==> src/rtl/psc_axil_regs.sv <==
// AXI4-Lite register block for the power-supply controller (DAC setpoint, ramp table, DCCT cal, status).
// Define PSC_RAMP_AUTOINC_EN to post-increment RAMPADDR on every accepted RAMPDATA write.
module psc_axil_regs #(
  parameter logic [31:0] FPGA_VERSION = 32'd1,
  parameter int unsigned ADDR_W       = 12
) (
  input  logic              clk,
  input  logic              reset_n,
  input  logic [ADDR_W-1:0] s_axi_awaddr,
  input  logic              s_axi_awvalid,
  output logic              s_axi_awready,
  input  logic [31:0]       s_axi_wdata,
  input  logic [3:0]        s_axi_wstrb,
  input  logic              s_axi_wvalid,
  output logic              s_axi_wready,
  output logic [1:0]        s_axi_bresp,
  output logic              s_axi_bvalid,
  input  logic              s_axi_bready,
  input  logic [ADDR_W-1:0] s_axi_araddr,
  input  logic              s_axi_arvalid,
  output logic              s_axi_arready,
  output logic [31:0]       s_axi_rdata,
  output logic [1:0]        s_axi_rresp,
  output logic              s_axi_rvalid,
  input  logic              s_axi_rready,
  output logic [7:0]        fp_leds,
  output logic [19:0]       dac_setpt,
  output logic [1:0]        dac_opmode,
  output logic [15:0]       ramp_len,
  output logic              ramp_we,
  output logic [15:0]       ramp_addr,
  output logic [19:0]       ramp_wdata,
  output logic              ramp_run,
  output logic [15:0]       dcct0_offset,
  output logic [15:0]       dcct0_gain,
  output logic [15:0]       dcct1_offset,
  output logic [15:0]       dcct1_gain,
  input  logic [31:0]       status
);
  localparam logic [1:0] RESP_OKAY = 2'b00, RESP_SLVERR = 2'b10;
  localparam logic [ADDR_W-1:0] A_VERSION  = ADDR_W'(32'h000), A_FP       = ADDR_W'(32'h004),
                                A_SETPT    = ADDR_W'(32'h108), A_OPMODE   = ADDR_W'(32'h10C),
                                A_RAMPLEN  = ADDR_W'(32'h118), A_RAMPADDR = ADDR_W'(32'h11C),
                                A_RAMPDATA = ADDR_W'(32'h120), A_RAMPRUN  = ADDR_W'(32'h124),
                                A_D0OFF    = ADDR_W'(32'h150), A_D0GAIN   = ADDR_W'(32'h154),
                                A_D1OFF    = ADDR_W'(32'h158), A_D1GAIN   = ADDR_W'(32'h15C),
                                A_STATUS   = ADDR_W'(32'h200);

  typedef enum logic [1:0] {W_IDLE, W_HAVE_AW, W_HAVE_W, W_RESP} wstate_e;
  typedef enum logic {R_IDLE, R_VALID} rstate_e;

  wstate_e wstate_q, wstate_d;
  rstate_e rstate_q, rstate_d;
  logic              commit;
  logic [ADDR_W-1:0] awaddr_q, waddr, wa;
  logic [31:0]       wdata_q, wd, merged;
  logic [3:0]        wstrb_q, ws;
  logic [32:0]       wsel, rsel;
  logic              wok;
  logic [1:0]        bresp_q, rresp_q;
  logic [31:0]       rdata_q;
  logic [7:0]        fp_leds_q;
  logic [19:0]       dac_setpt_q, ramp_wdata_q;
  logic [1:0]        dac_opmode_q;
  logic [15:0]       ramp_len_q, rampaddr_reg_q, ramp_addr_q;
  logic [15:0]       d0off_q, d0gain_q, d1off_q, d1gain_q;
  logic              ramp_we_q, ramp_run_q;

  // Returns {mapped, read value}; also supplies the old value for byte-masked writes.
  function automatic logic [32:0] reg_rd(input logic [ADDR_W-1:0] a);
    logic [32:0] r;
    r = '0;
    case ({a[ADDR_W-1:2], 2'b00})
      A_VERSION:             r = {1'b1, FPGA_VERSION};
      A_FP:                  r = {1'b1, 24'd0, fp_leds_q};
      A_SETPT:               r = {1'b1, {12{dac_setpt_q[19]}}, dac_setpt_q};
      A_OPMODE:              r = {1'b1, 30'd0, dac_opmode_q};
      A_RAMPLEN:             r = {1'b1, 16'd0, ramp_len_q};
      A_RAMPADDR:            r = {1'b1, 16'd0, rampaddr_reg_q};
      A_RAMPDATA, A_RAMPRUN: r = {1'b1, 32'd0};
      A_D0OFF:               r = {1'b1, 16'd0, d0off_q};
      A_D0GAIN:              r = {1'b1, 16'd0, d0gain_q};
      A_D1OFF:               r = {1'b1, 16'd0, d1off_q};
      A_D1GAIN:              r = {1'b1, 16'd0, d1gain_q};
      A_STATUS:              r = {1'b1, status};
      default:               r = '0;
    endcase
    return r;
  endfunction

  function automatic logic [31:0] wmerge(input logic [31:0] old, input logic [31:0] d,
                                         input logic [3:0] s);
    logic [31:0] m;
    for (int i = 0; i < 4; i++) m[8*i +: 8] = s[i] ? d[8*i +: 8] : old[8*i +: 8];
    return m;
  endfunction

  // Address/data come from the live bus or the earlier-captured half, whichever arrived first.
  always_comb begin
    waddr  = (wstate_q == W_HAVE_AW) ? awaddr_q : s_axi_awaddr;
    wd     = (wstate_q == W_HAVE_W)  ? wdata_q  : s_axi_wdata;
    ws     = (wstate_q == W_HAVE_W)  ? wstrb_q  : s_axi_wstrb;
    wa     = {waddr[ADDR_W-1:2], 2'b00};
    wsel   = reg_rd(waddr);
    wok    = wsel[32] && (wa != A_VERSION) && (wa != A_STATUS);
    merged = wmerge(wsel[31:0], wd, ws);
    rsel   = reg_rd(s_axi_araddr);
  end

  always_comb begin
    wstate_d      = wstate_q;
    s_axi_awready = 1'b0;
    s_axi_wready  = 1'b0;
    s_axi_bvalid  = 1'b0;
    commit        = 1'b0;
    case (wstate_q)
      W_IDLE: begin
        s_axi_awready = 1'b1;
        s_axi_wready  = 1'b1;
        if (s_axi_awvalid && s_axi_wvalid) begin
          wstate_d = W_RESP;
          commit   = 1'b1;
        end else if (s_axi_awvalid) wstate_d = W_HAVE_AW;
        else if (s_axi_wvalid)      wstate_d = W_HAVE_W;
      end
      W_HAVE_AW: begin
        s_axi_wready = 1'b1;
        if (s_axi_wvalid) begin
          wstate_d = W_RESP;
          commit   = 1'b1;
        end
      end
      W_HAVE_W: begin
        s_axi_awready = 1'b1;
        if (s_axi_awvalid) begin
          wstate_d = W_RESP;
          commit   = 1'b1;
        end
      end
      default: begin
        s_axi_bvalid = 1'b1;
        if (s_axi_bready) wstate_d = W_IDLE;
      end
    endcase
  end

  always_comb begin
    rstate_d      = rstate_q;
    s_axi_arready = (rstate_q == R_IDLE);
    s_axi_rvalid  = (rstate_q == R_VALID);
    if (rstate_q == R_IDLE && s_axi_arvalid)      rstate_d = R_VALID;
    else if (rstate_q == R_VALID && s_axi_rready) rstate_d = R_IDLE;
  end

  always_ff @(posedge clk or negedge reset_n) begin
    if (!reset_n) begin
      wstate_q <= W_IDLE;
      rstate_q <= R_IDLE;
      awaddr_q <= '0;
      wdata_q  <= '0;
      wstrb_q  <= '0;
      rdata_q  <= '0;
      rresp_q  <= RESP_OKAY;
    end else begin
      wstate_q <= wstate_d;
      rstate_q <= rstate_d;
      if (s_axi_awvalid && s_axi_awready) awaddr_q <= s_axi_awaddr;
      if (s_axi_wvalid && s_axi_wready) begin
        wdata_q <= s_axi_wdata;
        wstrb_q <= s_axi_wstrb;
      end
      if (s_axi_arvalid && s_axi_arready) begin
        rdata_q <= rsel[31:0];
        rresp_q <= rsel[32] ? RESP_OKAY : RESP_SLVERR;
      end
    end
  end

  always_ff @(posedge clk or negedge reset_n) begin
    if (!reset_n) begin
      bresp_q        <= RESP_OKAY;
      fp_leds_q      <= '0;
      dac_setpt_q    <= '0;
      dac_opmode_q   <= '0;
      ramp_len_q     <= '0;
      rampaddr_reg_q <= '0;
      ramp_addr_q    <= '0;
      ramp_wdata_q   <= '0;
      d0off_q        <= '0;
      d0gain_q       <= '0;
      d1off_q        <= '0;
      d1gain_q       <= '0;
      ramp_we_q      <= 1'b0;
      ramp_run_q     <= 1'b0;
    end else begin
      ramp_we_q  <= 1'b0;
      ramp_run_q <= 1'b0;
      if (commit) begin
        bresp_q <= wok ? RESP_OKAY : RESP_SLVERR;
        if (wok) begin
          case (wa)
            A_FP:       fp_leds_q      <= merged[7:0];
            A_SETPT:    dac_setpt_q    <= merged[19:0];
            A_OPMODE:   dac_opmode_q   <= merged[1:0];
            A_RAMPLEN:  ramp_len_q     <= merged[15:0];
            A_RAMPADDR: rampaddr_reg_q <= merged[15:0];
            A_D0OFF:    d0off_q        <= merged[15:0];
            A_D0GAIN:   d0gain_q       <= merged[15:0];
            A_D1OFF:    d1off_q        <= merged[15:0];
            A_D1GAIN:   d1gain_q       <= merged[15:0];
            A_RAMPDATA: if (ws[2:0] == 3'b111) begin
              ramp_we_q    <= 1'b1;
              ramp_addr_q  <= rampaddr_reg_q;
              ramp_wdata_q <= wd[19:0];
`ifdef PSC_RAMP_AUTOINC_EN
              rampaddr_reg_q <= rampaddr_reg_q + 16'd1;
`endif
            end
            A_RAMPRUN:  ramp_run_q <= ws[0] & wd[0];
            default: ;
          endcase
        end
      end
    end
  end

  assign s_axi_bresp  = bresp_q;
  assign s_axi_rdata  = rdata_q;
  assign s_axi_rresp  = rresp_q;
  assign fp_leds      = fp_leds_q;
  assign dac_setpt    = dac_setpt_q;
  assign dac_opmode   = dac_opmode_q;
  assign ramp_len     = ramp_len_q;
  assign ramp_we      = ramp_we_q;
  assign ramp_addr    = ramp_addr_q;
  assign ramp_wdata   = ramp_wdata_q;
  assign ramp_run     = ramp_run_q;
  assign dcct0_offset = d0off_q;
  assign dcct0_gain   = d0gain_q;
  assign dcct1_offset = d1off_q;
  assign dcct1_gain   = d1gain_q;
endmodule
==> config.mk <==
export PLATFORM = ihp-sg13g2
export DESIGN_NAME = psc_axil_regs
export DESIGN_NICKNAME = d
export VERILOG_FILES = /design/src/rtl/psc_axil_regs.sv
export SDC_FILE = /design/constraint.sdc
export NUM_CORES = 1
export LEC_CHECK = 0
export ABC_AREA = 0
export BUFFER_PORTS_ARGS = -buffer_cell sg13g2_buf_2
export CORE_MARGIN = 20
export CORE_UTILIZATION = 55
export DETAILED_ROUTE_END_ITERATION = 8
export GPL_TIMING_DRIVEN = 0
export MAX_ROUTING_LAYER = Metal4
export PLACE_DENSITY_LB_ADDON = 0.05
export SLEW_MARGIN = 20
export SYNTH_ARGS = -nofsm -noshare
export SYNTH_HDL_FRONTEND = slang
export SYNTH_SLANG_ARGS = --single-unit
==> constraint.sdc <==
create_clock -name clk -period 2.5 [get_ports clk]
set_input_delay 0.625 -clock clk [delete_from_list [all_inputs] [get_ports clk]]
set_output_delay 0.625 -clock clk [all_outputs]
set_load 0.01 [all_outputs]
# Word level (Yosys, flattened, before mapping)
# Index checks and enable logic that the tools add are counted.
# classes
n_eq_ne,32
muxes,33
n_bitwise,2
reduce_logical,30
# op_table
operator,count
$pmux 33 s12,2
$eq 10x7->1 const B,20
$reduce_and 3->1,9
$eq 10x1->1 const B,2
$eq 10x8->1 const B,2
$logic_not 10->1,2
$mux 20,1
$mux 2,8
$mux 8,2
$mux 1,15
$mux 12,1
$reduce_and 4->1,3
$ne 10x8->1 const B,1
$reduce_bool 10->1,1
$reduce_or 2->1,4
$logic_and 1x1->1,7
$ne 2x2->1 const B,3
$pmux 2 s3,1
$mux 4,1
$ne 4x4->1 const B,1
$reduce_bool 4->1,1
$eq 3x3->1 const B,1
$mux 3,1
$pmux 1 s3,1
7 further kinds,7
# word_totals
ff_bits,238
input_bits,99
out_inout_bits,189
wordCells,119

# Depth between registers and ports, before layout
# Gate-level depths: netlist (run 1).
# depth
word_depth,9
mapped_depth,14
mapped_depth_nobuf,7

# Least setup slack after synthesis (run 1)
# Ideal clock, no wire load.
# synth_timing
kind,input to register
start,input s_axi_awaddr[6]
end,register ramp_len_q[6] (netlist: ramp_len[6])
setup_ns,0.119
arrival_ns,1.845
required_time_ns,2.381
path_slack_ns,0.537
cell_stages,9
path_buffers,2
path_cell_list,buf_1 or4_1 mux2_1 nor4_2 buf_4 nand2_1 and4_1 a21oi_2 mux2_1
# synth_via
elab_chain_cells,7
word_cells_on_any_way,22
classes_between,eq/ne (13); mux (3); reduce/logical (6)
# synth_rtl
item,line,text
start: declaration,9,"input logic [ADDR_W-1:0] s_axi_awaddr,"
$mux 12 *,100,waddr = (wstate_q == W_HAVE_AW) ? awaddr_q : s_axi_awaddr;
$eq 10x7->1,73,"case ({a[ADDR_W-1:2], 2'b00})"
$reduce_or 2->1,73,
$pmux 33 s12,73,
$logic_and 1x1->1 (2 in a row),105,wok = wsel[32] && (wa != A_VERSION) && (wa != A_STATUS);
$reduce_and 3->1 (no source line),-,
end signal: assignment,205,A_RAMPLEN: ramp_len_q <= merged[15:0];
end: declaration,65,"logic [15:0] ramp_len_q, rampaddr_reg_q, ramp_addr_q;"
# Mark *: on every way between the ends. The rest lies on a longest branch, timed or not.
# A chain may end at the register's enable or synchronous reset.

# Worst setup path in the final report (run 1)
# layout_timing
start,input s_axi_araddr[3]
end,register rdata_q[15] (netlist: s_axi_rdata[15])
# layout_via
elab_chain_cells,3
word_cells_on_any_way,15
classes_between,eq/ne (12); mux (1); reduce/logical (2)
# layout_rtl
item,line,text
start: declaration,19,"input logic [ADDR_W-1:0] s_axi_araddr,"
$eq 10x7->1,73,
$reduce_or 2->1,73,
$pmux 33 s12 *,73,
end signal: assignment,173,rdata_q <= rsel[31:0];
end: declaration,61,logic [31:0] rdata_q;
# Marks and branches as above.

==> results of run 1 <==
cell families after synthesis:
family,after synthesis
and+or+nand+nor,459
AOI/OAI and AO/OA,308
DFF,234
buffers and inverters,190
muxes,135
xor gates and xnor gates,3
other,1
layout make-up:
cell class | instances | area [um2]
fill | 1967 | 12800
multi-input combinational | 905 | 9870
clock buffer | 42 | 1710
timing repair buffer | 391 | 3370
inverter | 57 | 310
buffer | 133 | 1330
tie | 2 | 14.5
sequential | 234 | 11500
cell usage in the layout (no fill, tap or decap), drive strengths merged, types with 13 or more instances in the layout:
master	count
a21oi	49
a221oi	20
a22oi	65
and2	61
buf	566
dfrbpq	234
inv	57
mux2	120
mux4	15
nand2	211
nand2b	28
nand3	48
nand4	16
nor2	25
nor2b	13
o21ai	164
what timing repair did:
| item | 4_1_cts | 5_1_grt |
|---|---|---|
| setup buffers | 1 | 8 |
| gates resized for setup | 5 | 10 |
| pin swaps | 1 | 3 |
| endpoints found under the setup margin | 82 | 111 |
metrics by stage:
stage	util	hold WS [ps]	std cells	total power, W
floorplan	-	273	1331	0.00747
global placement	0.620	273	1590	0.00834
detailed placement	0.642	277	1712	0.00848
CTS	0.684	284	1755	0.0118
global route	0.687	294	1764	0.0122
finish	0.687	283	1764	0.0119
power by group through the flow:
stage          clock network (W)  logic (W)  registers [W]
3_3_place_gp                   0    0.00240        0.00594
6_report                 0.00334    0.00263        0.00589
2_1_floorplan                  0    0.00158        0.00589
4_1_cts                  0.00332    0.00257        0.00588
3_5_place_dp                   0    0.00255        0.00592
5_1_grt                  0.00345    0.00281        0.00592
layer usage:
layer   up-vias  global-route usage  part of all wire
Metal1     5696                   -                 -
Metal2     5924               0.360              0.43
Metal3      672               0.266              0.48
Metal4        0              0.0160             0.089
Metal5        -                   -                 0
Yosys cell counts, types with 25 or more instances:
cell	instances	share of area
a22oi_1	65	0.031
nand2b_1	27	0.011
dfrbpq_1	234	0.50
inv_1	57	0.014
buf_2	34	0.013
buf_1	68	0.021
mux2_1	120	0.095
and2_1	61	0.024
buf_4	25	0.016
nand3_1	48	0.019
o21ai_1	164	0.065
a21oi_1	48	0.019
nand2_1	209	0.066
registers in the layout (all words and copies together) (netlist names), 10 cells and up:
name and count:
s_axi_rdata 32, dac_setpt 20, ramp_wdata 20, wdata_q 20, dcct0_gain 16, dcct0_offset 16
dcct1_gain 16, dcct1_offset 16, ramp_addr 16, ramp_len 16, rampaddr_reg_q 16, awaddr_q 10
worst reg2reg max path, stage by stage (launching register included):
cell	delay [ps]
dfrbpq_1	180
buf_8	80
nand2b_2	110
buf_8	90
buf_16	80
buf_4	110
mux2_1	150
buf_2	100
buf_1	200
and4_1	200
buf_1	130
and2_1	170
nand2_1	110
buf_1	150
buf_1	250
mux2_1	190
worst max-delay path by stage:
stage	from	cells after the start	end
after global placement	reset_n	1	wdata_q[4]$_DFFE_PN0P_
final	s_axi_araddr[3]	10	s_axi_rdata[15]$_DFFE_PN0P_
after floorplan	s_axi_awaddr[6]	9	ramp_len[6]$_DFFE_PN0P_
after CTS	wstate_q[1]$_DFFE_PN0P_	17	dcct0_offset[0]$_DFFE_PN0P_
after global routing	wstate_q[1]$_DFFE_PN0P_	16	dcct0_gain[10]$_DFFE_PN0P_
after detailed placement	s_axi_awaddr[10]	15	dac_opmode[0]$_DFFE_PN0P_
==> impl_metrics.yaml, run 1 <==
logic_synthesis:
  synth-seq-cells: 234
  synth_comb_area_leader: "simple AND/OR/NAND/NOR gates"
  synth_compound_area_frac: 0.133
  synthMuxAreaShare: 0.120
  synth_cells: 1330
  ys.flop_type: "dfrbpq_1"
  yosysSeqAreaShare: 0.499
  synth.avg_cell_area_um2: 17.3
  synth_cell_types: 39
  synthXorXnorAreaFrac: 0.00190
  synth_area_mm2: 0.0230
  synth_warnings: 1
  yosys.area_share.simple: 0.175
clock_network:
  cts.clk_slew.worst_paths_ps: 30
  ctsHoldBuffers: 0
  htreeDepth: 3
  cts_tree: "done"
  cts.sinks: 234
  cts_root_buffer: "buf_8"
  insertion_delay_ps: 300
  cts_buffer_depth: 3
  cts_made_buffers: 39
placed_design:
  hpwl_um: 59100
  dpl_cell_area_mm2: 0.0262
  portBuffers: 259
  place_ws_ps: -475
  place.gp.congestion: 0.720
finish:
  area_growth_pct: 22.2
  diodes: 0
  drive_gt1_frac: 0.224
  nNetsFinal: 1862
  final_area_mm2: 0.0281
worst_hold_path:
  min_path_cells: 2
  min_path_type: "register to register"
  holdPathEnd: "ramp_wdata[1]$_DFFE_PN0P_"
  hold_path_startpoint: "ramp_wdata[1]$_DFFE_PN0P_"
critical_path:
  end_kind: "register"
  crit_chain: "buf_2 -> buf_2 -> buf_1 -> nand4_1 -> buf_1 -> nor4_2 -> buf_1 -> buf_1 -> a221oi_1 -> o21ai_1"
  slowest_stage: "nor4_2"
  cp.arrival_ps: 2600
  cp_max_fo: 8
  crit_buf_inv: 6
  rr_worst_depth: 15
  worst_path_most_repeated_cell: "buf_1"
  r2r_setup_slack_ps: 80
  startpoint_type: "input port"
  required_ps: 2660
  max_stage_delay_ps: 300
  reg2reg_from: "wstate_q[1]$_DFFE_PN0P_"
  cpLargestDelayFamily: "buffers and inverters"
  reg2reg_to: "ramp_len[6]$_DFFE_PN0P_"
  path_class: "input port to register"
routing:
  drc: 0
  first_iter_violations: 1174
  wl_um: 72800
  vias: 12292
  first_pass_iters: 5
  route.metal4.wl_um: 6450
  via_per_inst: 6.97
  wl_per_cell_um: 41.3
  wl_metal2_um: 31600
  metal3_length_um: 34800
  drtAntennaViolNets: 0
sta:
  worstMarginPinSlew_ps: 417
  post-route-worst-setup-slack_ps: 63.4
  slew_viol_final: 0
  fmax_mhz: 410
  slew_headroom: 0.834
  rsz0062_at_grt: "no"
  finalSetupTns_ps: 0
  fin_crit_ps: 2440
  setup_violations: 0
  finalCritPeriodShare: 0.975
  clock_skew_ps: 14.5
  drv_fanout: 0
  finalHoldViolCount: 0
die:
  initial_core_util: 0.562
  die-area_mm2: 0.0597
  die-height_um: 244
  nWellTaps: 0
  dieWidth_um: 244
  io_pins: 288
  rows: 53
  core-area_mm2: 0.0409
power:
  p_int_w: 0.00899
  p_clk_frac: 0.282
  ir_drop_uv: 16300
  p_switching_w: 0.00287
  power_switching_share: 0.242
  p_seq_frac: 0.496
  p_per_area_mw_per_mm2: 422
  pwr-share-comb: 0.222
  p_leak_nw: 994
run:
  cap_violations: 0
global_route:
  grt_pass1_wl_um: 102000
  grt_max_degree: 11
  grt_use_total: 0.218
  grt.overflow.total: 0
  antenna_found_initial: 0
  first_global_vias: 12311
run_status:
  status: "finished clean"
Note: power is estimated with default switching activity, not from simulation.
==> inputs of run 2 (changes only) <==
CORE_ASPECT_RATIO = 0.7   (was default)
==> run 2 against run 1 <==
Utilization grew 0.37 points. Critical path type unchanged. Die area grew 0.44%. Count of clock-buffer cells in the layout is the same.
==> impl_metrics.yaml, run 2 (synthesis gave the netlist of run 1 again) <==
power:
  ir_drop_uv: 8510
  p_per_area_mw_per_mm2: 427
  power_switching_share: 0.248
  p_seq_frac: 0.493
  pwr-share-comb: 0.226
  p_clk_frac: 0.281
  p_leak_nw: 976
  p_int_w: 0.00900
  p_switching_w: 0.00296
sta:
  finalHoldViolCount: 0
  slew_viol_final: 0
  drv_fanout: 0
  fmax_mhz: 403
  clock_skew_ps: 21.4
  finalCritPeriodShare: 0.993
  fin_crit_ps: 2480
  worstMarginPinSlew_ps: 396
  setup_violations: 0
  hold_slack_ps: 280
  slew_headroom: 0.842
global_route:
  antenna_found_initial: 0
  metal4_usage: 0.00302
  metal2_usage: 0.346
  grt.overflow.total: 0
  first_global_vias: 12341
  grt_max_degree: 9
  grt-busiest-layer: "Metal2"
  grt_use_total: 0.217
  grt_pass1_wl_um: 104000
  grt_use_metal3: 0.284
critical_path:
  path_depth: 12
  path_class: "input port to register"
  required_ps: 2660
  cp_max_fo: 8
  cp.arrival_ps: 2650
  startpoint_type: "input port"
  slowest_stage: "buf_1"
  crit_chain: "buf_2 -> buf_2 -> buf_1 -> nand4_1 -> buf_1 -> nor3_1 -> buf_1 -> buf_1 -> and2_1 -> buf_1 -> a21oi_1 -> a22oi_1"
  cpLargestDelayFamily: "buffers and inverters"
  rr_worst_depth: 15
  max_stage_delay_ps: 300
  worst_path_most_repeated_cell: "buf_1"
  end_kind: "register"
  crit_buf_inv: 7
routing:
  wl_per_cell_um: 41.9
  wl_um: 73700
  via_per_inst: 6.95
  first_iter_violations: 1135
  drc: 0
  first_pass_iters: 5
  vias: 12207
  drtAntennaViolNets: 0
die:
  core-area_mm2: 0.0406
  dieWidth_um: 284
  die-height_um: 211
  nWellTaps: 0
  rows: 44
  die-area_mm2: 0.0600
  io_pins: 288
  initial_core_util: 0.567
clock_network:
  insertion_delay_ps: 310
  cts_made_buffers: 39
  cts_buffer_depth: 3
  htreeDepth: 3
  cts_tree: "done"
  cts.clk_slew.worst_paths_ps: 20
  cts.sinks: 234
  cts_root_buffer: "buf_8"
run:
  cap_violations: 0
finish:
  largest_register_ffs: 32
  diodes: 0
  multi_input_area_mm2: 0.00989
  n_fill_cell: 1959
  area.sequential_mm2: 0.0115
  layout_commonest_cell: "buf_2"
  utilization: 0.691
  drive_gt1_frac: 0.226
  area_growth_pct: 21.9
  final_cell_mix: "buf_2, dfrbpq_1, nand2_1, buf_1, o21ai_1"
  nNetsFinal: 1854
placed_design:
  place.gp.congestion: 0.748
  portBuffers: 259
  hpwl_um: 60000
run_status:
  status: "finished clean"
worst_hold_path:
  min_path_type: "register to register"
  min_path_cells: 2
## run 2: changes by cell type in the layout (fill, tap and decap cells not counted)
| cell | delta |
|---|---|
| buf_1 | -7 |
| buf_2 | +1 |
| buf_4 | -1 |
| buf_8 | -1 |
| mux2_1 | -1 |
| mux2_2 | +1 |
| nor4_1 | -1 |
| nor4_2 | +1 |
## run 2: cell type report
type                            count  area share
Buffer                            133      0.0474
Clock buffer                       42      0.0610
Tie cell                            2    0.000518
Inverter                           57      0.0111
Multi-Input combinational cell    905       0.353
Sequential cell                   234       0.409
Timing Repair Buffer              383       0.118
## run 2: path summary, 6_finish.rpt
check                                               start                           to  slack [ps]
min in group asynchronous                         reset_n  s_axi_rdata[14]$_DFFE_PN0P_         990
worst min register to register  ramp_wdata[1]$_DFFE_PN0P_    ramp_wdata[1]$_DFFE_PN0P_         280
worst min-delay path            ramp_wdata[1]$_DFFE_PN0P_    ramp_wdata[1]$_DFFE_PN0P_         280
max in group asynchronous                         reset_n  dcct0_offset[4]$_DFFE_PN0P_         810
worst max-delay path                      s_axi_araddr[3]   s_axi_rdata[3]$_DFFE_PN0P_          20
worst max register to register    wstate_q[1]$_DFFE_PN0P_   dcct1_gain[13]$_DFFE_PN0P_          50
## run 2: routing by layer
| layer | vias up | routed length, um |
|---|---|---|
| Metal5 | - | 0 |
| Metal4 | 0 | 3680 |
| Metal3 | 567 | 37200 |
| Metal2 | 5954 | 32800 |
| Metal1 | 5686 | - |
## run 2: what timing repair did
item                       4_1_cts  5_1_grt
setup buffers                    2        2
hold buffers                     0        0
pin swaps                        1        3
gates resized for setup          5        9
setup endpoints to repair      105       82
## run 2: power by group through the flow
stage | sequential [W] | clock, W | combinational [W]
floorplan | 0.00589 | 0 | 0.00158
global placement | 0.00595 | 0 | 0.00243
detailed placement | 0.00593 | 0 | 0.00259
CTS | 0.00589 | 0.00332 | 0.00261
global route | 0.00593 | 0.00347 | 0.00286
finish | 0.00590 | 0.00336 | 0.00271
## run 2: tightest hold or removal path, cell delays in order (launching register included)
cell and delay, ps:
dfrbpq_1 170, nand2_1 30, o21ai_1 40
## run 2: through the flow
| step | power (W) | cells | TNS (ps) | area (um2) | worst slack (ps) |
|---|---|---|---|---|---|
| final | 0.0120 | 1756 | 0 | 28000 | 18.6 |
| after detailed placement | 0.00851 | 1710 | -24380 | 26200 | -463 |
| after global placement | 0.00837 | 1590 | -269700 | 25300 | -1300 |
| after CTS | 0.0118 | 1754 | 0 | 27900 | 21.2 |
| after floorplan | 0.00747 | 1331 | 0 | 23000 | 537 |
| after global routing | 0.0123 | 1756 | -51.8 | 28000 | -27.9 |
==> inputs of run 3 (changes only) <==
ABC_AREA = 1   (was 0)
REMOVE_ABC_BUFFERS = 1   (was default)
clock period = 2.4 ns   (was 2.5 ns; I/O delays follow)
==> run 3 against run 2 <==
Setup slack got worse by 11 ps. Sequential power up 3.9%. Total power is 2.9% lower. Wire length fell by 4.4%. Critical path depth shrank 1. Critical path type unchanged.
==> impl_metrics.yaml, run 3 <==
logic_synthesis:
  netlist.area_leader.share: 0.513
  synth.most_common_cell: "nand2_1"
  synth_cells: 1572
  ys.flop_type: "dfrbpq_1"
  synth-seq-cells: 234
  synth_cell_types: 33
  synth_area_mm2: 0.0223
  yosys-top-cells-area: "dfrbpq_1, nand2_1, nor2_1, o21ai_1, a21oi_1"
  synth_warnings: 1
  synth_top_cell_by_area: "dfrbpq_1"
  netlist_top_cells_count: "nand2_1, dfrbpq_1, inv_1"
  yosysSeqAreaShare: 0.513
  synth.avg_cell_area_um2: 14.2
critical_path:
  crit_start: "s_axi_araddr[9]"
  reg2reg_from: "wstate_q[0]$_DFFE_PN0P_"
  path_class: "input port to register"
  required_ps: 2570
  end_kind: "register"
  cp.arrival_ps: 2560
  cp_max_fo: 8
  startpoint_type: "input port"
routing:
  wl_um: 70400
  first_pass_iters: 5
  route.metal4.wl_um: 5400
  metal3_length_um: 33300
  drc: 0
  wl_per_cell_um: 35.1
  vias: 12829
  first_iter_violations: 1105
  via_per_inst: 6.39
  wl_metal2_um: 31700
  drtAntennaViolNets: 0
sta:
  drv_fanout: 0
  setup_violations: 0
  hold_slack_ps: 287
  slew_headroom: 0.704
  fmax_mhz: 418
  finalCritPeriodShare: 0.997
  post-route-worst-setup-slack_ps: 7.57
  fin_crit_ps: 2390
  slew_viol_final: 0
  worstMarginPinSlew_ps: 743
  finalHoldViolCount: 0
  clock_skew_ps: 8.17
  finalSetupTns_ps: 0
placed_design:
  place_ws_ps: -1030
  portBuffers: 268
  hpwl_um: 54200
  place.gp.congestion: 0.739
clock_network:
  ctsHoldBuffers: 0
  htreeDepth: 3
  cts_buffer_depth: 3
  cts.clk_slew.worst_paths_ps: 20
  cts_made_buffers: 39
  cts_root_buffer: "buf_8"
  cts.sinks: 234
  cts_tree: "done"
  insertion_delay_ps: 300
die:
  nWellTaps: 0
  initial_core_util: 0.572
  die-height_um: 209
  rows: 43
  core-area_mm2: 0.0391
  io_pins: 288
  dieWidth_um: 281
  die-area_mm2: 0.0586
power:
  p_per_area_mw_per_mm2: 422
  ir_drop_uv: 10800
  p_leak_nw: 893
run_status:
  status: "finished clean"
global_route:
  grt_max_degree: 9
  antenna_found_initial: 0
  grt_pass1_wl_um: 98500
  grt.overflow.total: 0
  grt_use_total: 0.212
  first_global_vias: 12320
finish:
  layout_commonest_cell: "nand2_1"
  drive_gt1_frac: 0.214
  area_growth_pct: 23.2
  nNetsFinal: 2106
  diodes: 0
  n_fill_cell: 1920
  largest_register_ffs: 32
  final_cell_mix: "nand2_1, buf_2, dfrbpq_1, buf_1, inv_1"
run:
  cap_violations: 0
worst_hold_path:
  min_path_type: "register to register"
  hold_path_startpoint: "ramp_wdata[4]$_DFFE_PN0P_"
## run 3: stage by stage
stage | cell area, um2 | total power [W] | cells | utilization
2_1_floorplan | 21500 | 0.00713 | 1488 | -
3_3_place_gp | 23900 | 0.00785 | 1756 | 0.611
3_5_place_dp | 25100 | 0.00796 | 1916 | 0.641
4_1_cts | 27100 | 0.0114 | 1973 | 0.693
5_1_grt | 27500 | 0.0119 | 2008 | 0.704
6_report | 27500 | 0.0116 | 2008 | 0.704
## run 3: what timing repair did
action / CTS / global route
endpoints found under the setup margin: 159 / 135
endpoints found under the hold margin: 0 / 0
pin swaps: 5 / 18
setup buffers: 16 / 38
resized for setup: 63 / 35
## run 3: area by class of cell
class / count / area (um2) / share of cell area
inverter: 172 / 992 / 0.0361
multi-input combinational: 1080 / 9110 / 0.331
clock buffer: 42 / 1710 / 0.0621
tie: 2 / 14.5 / 0.000527
timing repair buffer: 478 / 4230 / 0.154
sequential: 234 / 11500 / 0.417
## run 3: worst paths after layout
| check | endpoint | slack [ps] | cells past startpoint |
|---|---|---|---|
| setup / recovery | s_axi_rdata[7]$_DFFE_PN0P_ | 8 | 11 |
| hold / removal | ramp_wdata[4]$_DFFE_PN0P_ | 290 | 2 |
| setup reg to reg | dcct0_gain[9]$_DFFE_PN0P_ | 70 | 23 |
| hold reg to reg | ramp_wdata[4]$_DFFE_PN0P_ | 290 | 2 |
| max in group asynchronous | ramp_len[15]$_DFFE_PN0P_ | 750 | 6 |
| min in group asynchronous | wdata_q[11]$_DFFE_PN0P_ | 850 | 3 |
## run 3: worst max-delay path, cell delays in order
cell,delay (ps)
buf_2,60
inv_1,70
nand3_1,140
nand3b_1,190
nor3_1,360
buf_1,380
buf_1,360
a22oi_1,140
nand3_1,60
nor2_1,110
a21oi_1,80
## run 3: layer usage
layer,share of wire,GRT usage,up-vias
Metal1,-,-,6097
Metal2,0.45,0.353,6028
Metal3,0.47,0.257,704
Metal4,0.077,0.00920,0
Metal5,0,-,-
## run 3: cell families after synthesis
logic type             Yosys count  synth area share
AND/OR/NAND/NOR                778             0.270
AO/OA/AOI/OAI                  296             0.129
buffers and inverters          257            0.0829
flip-flops                     234             0.513
multiplexers                     6           0.00487
other                            1          0.000325
## run 3: power by group
group,internal (W),total [W],switching (W)
clock network,0.00227,0.00348,0.00122
registers,0.00592,0.00613,0.000204
logic,0.000687,0.00200,0.00131
total,0.00888,0.0116,0.00273
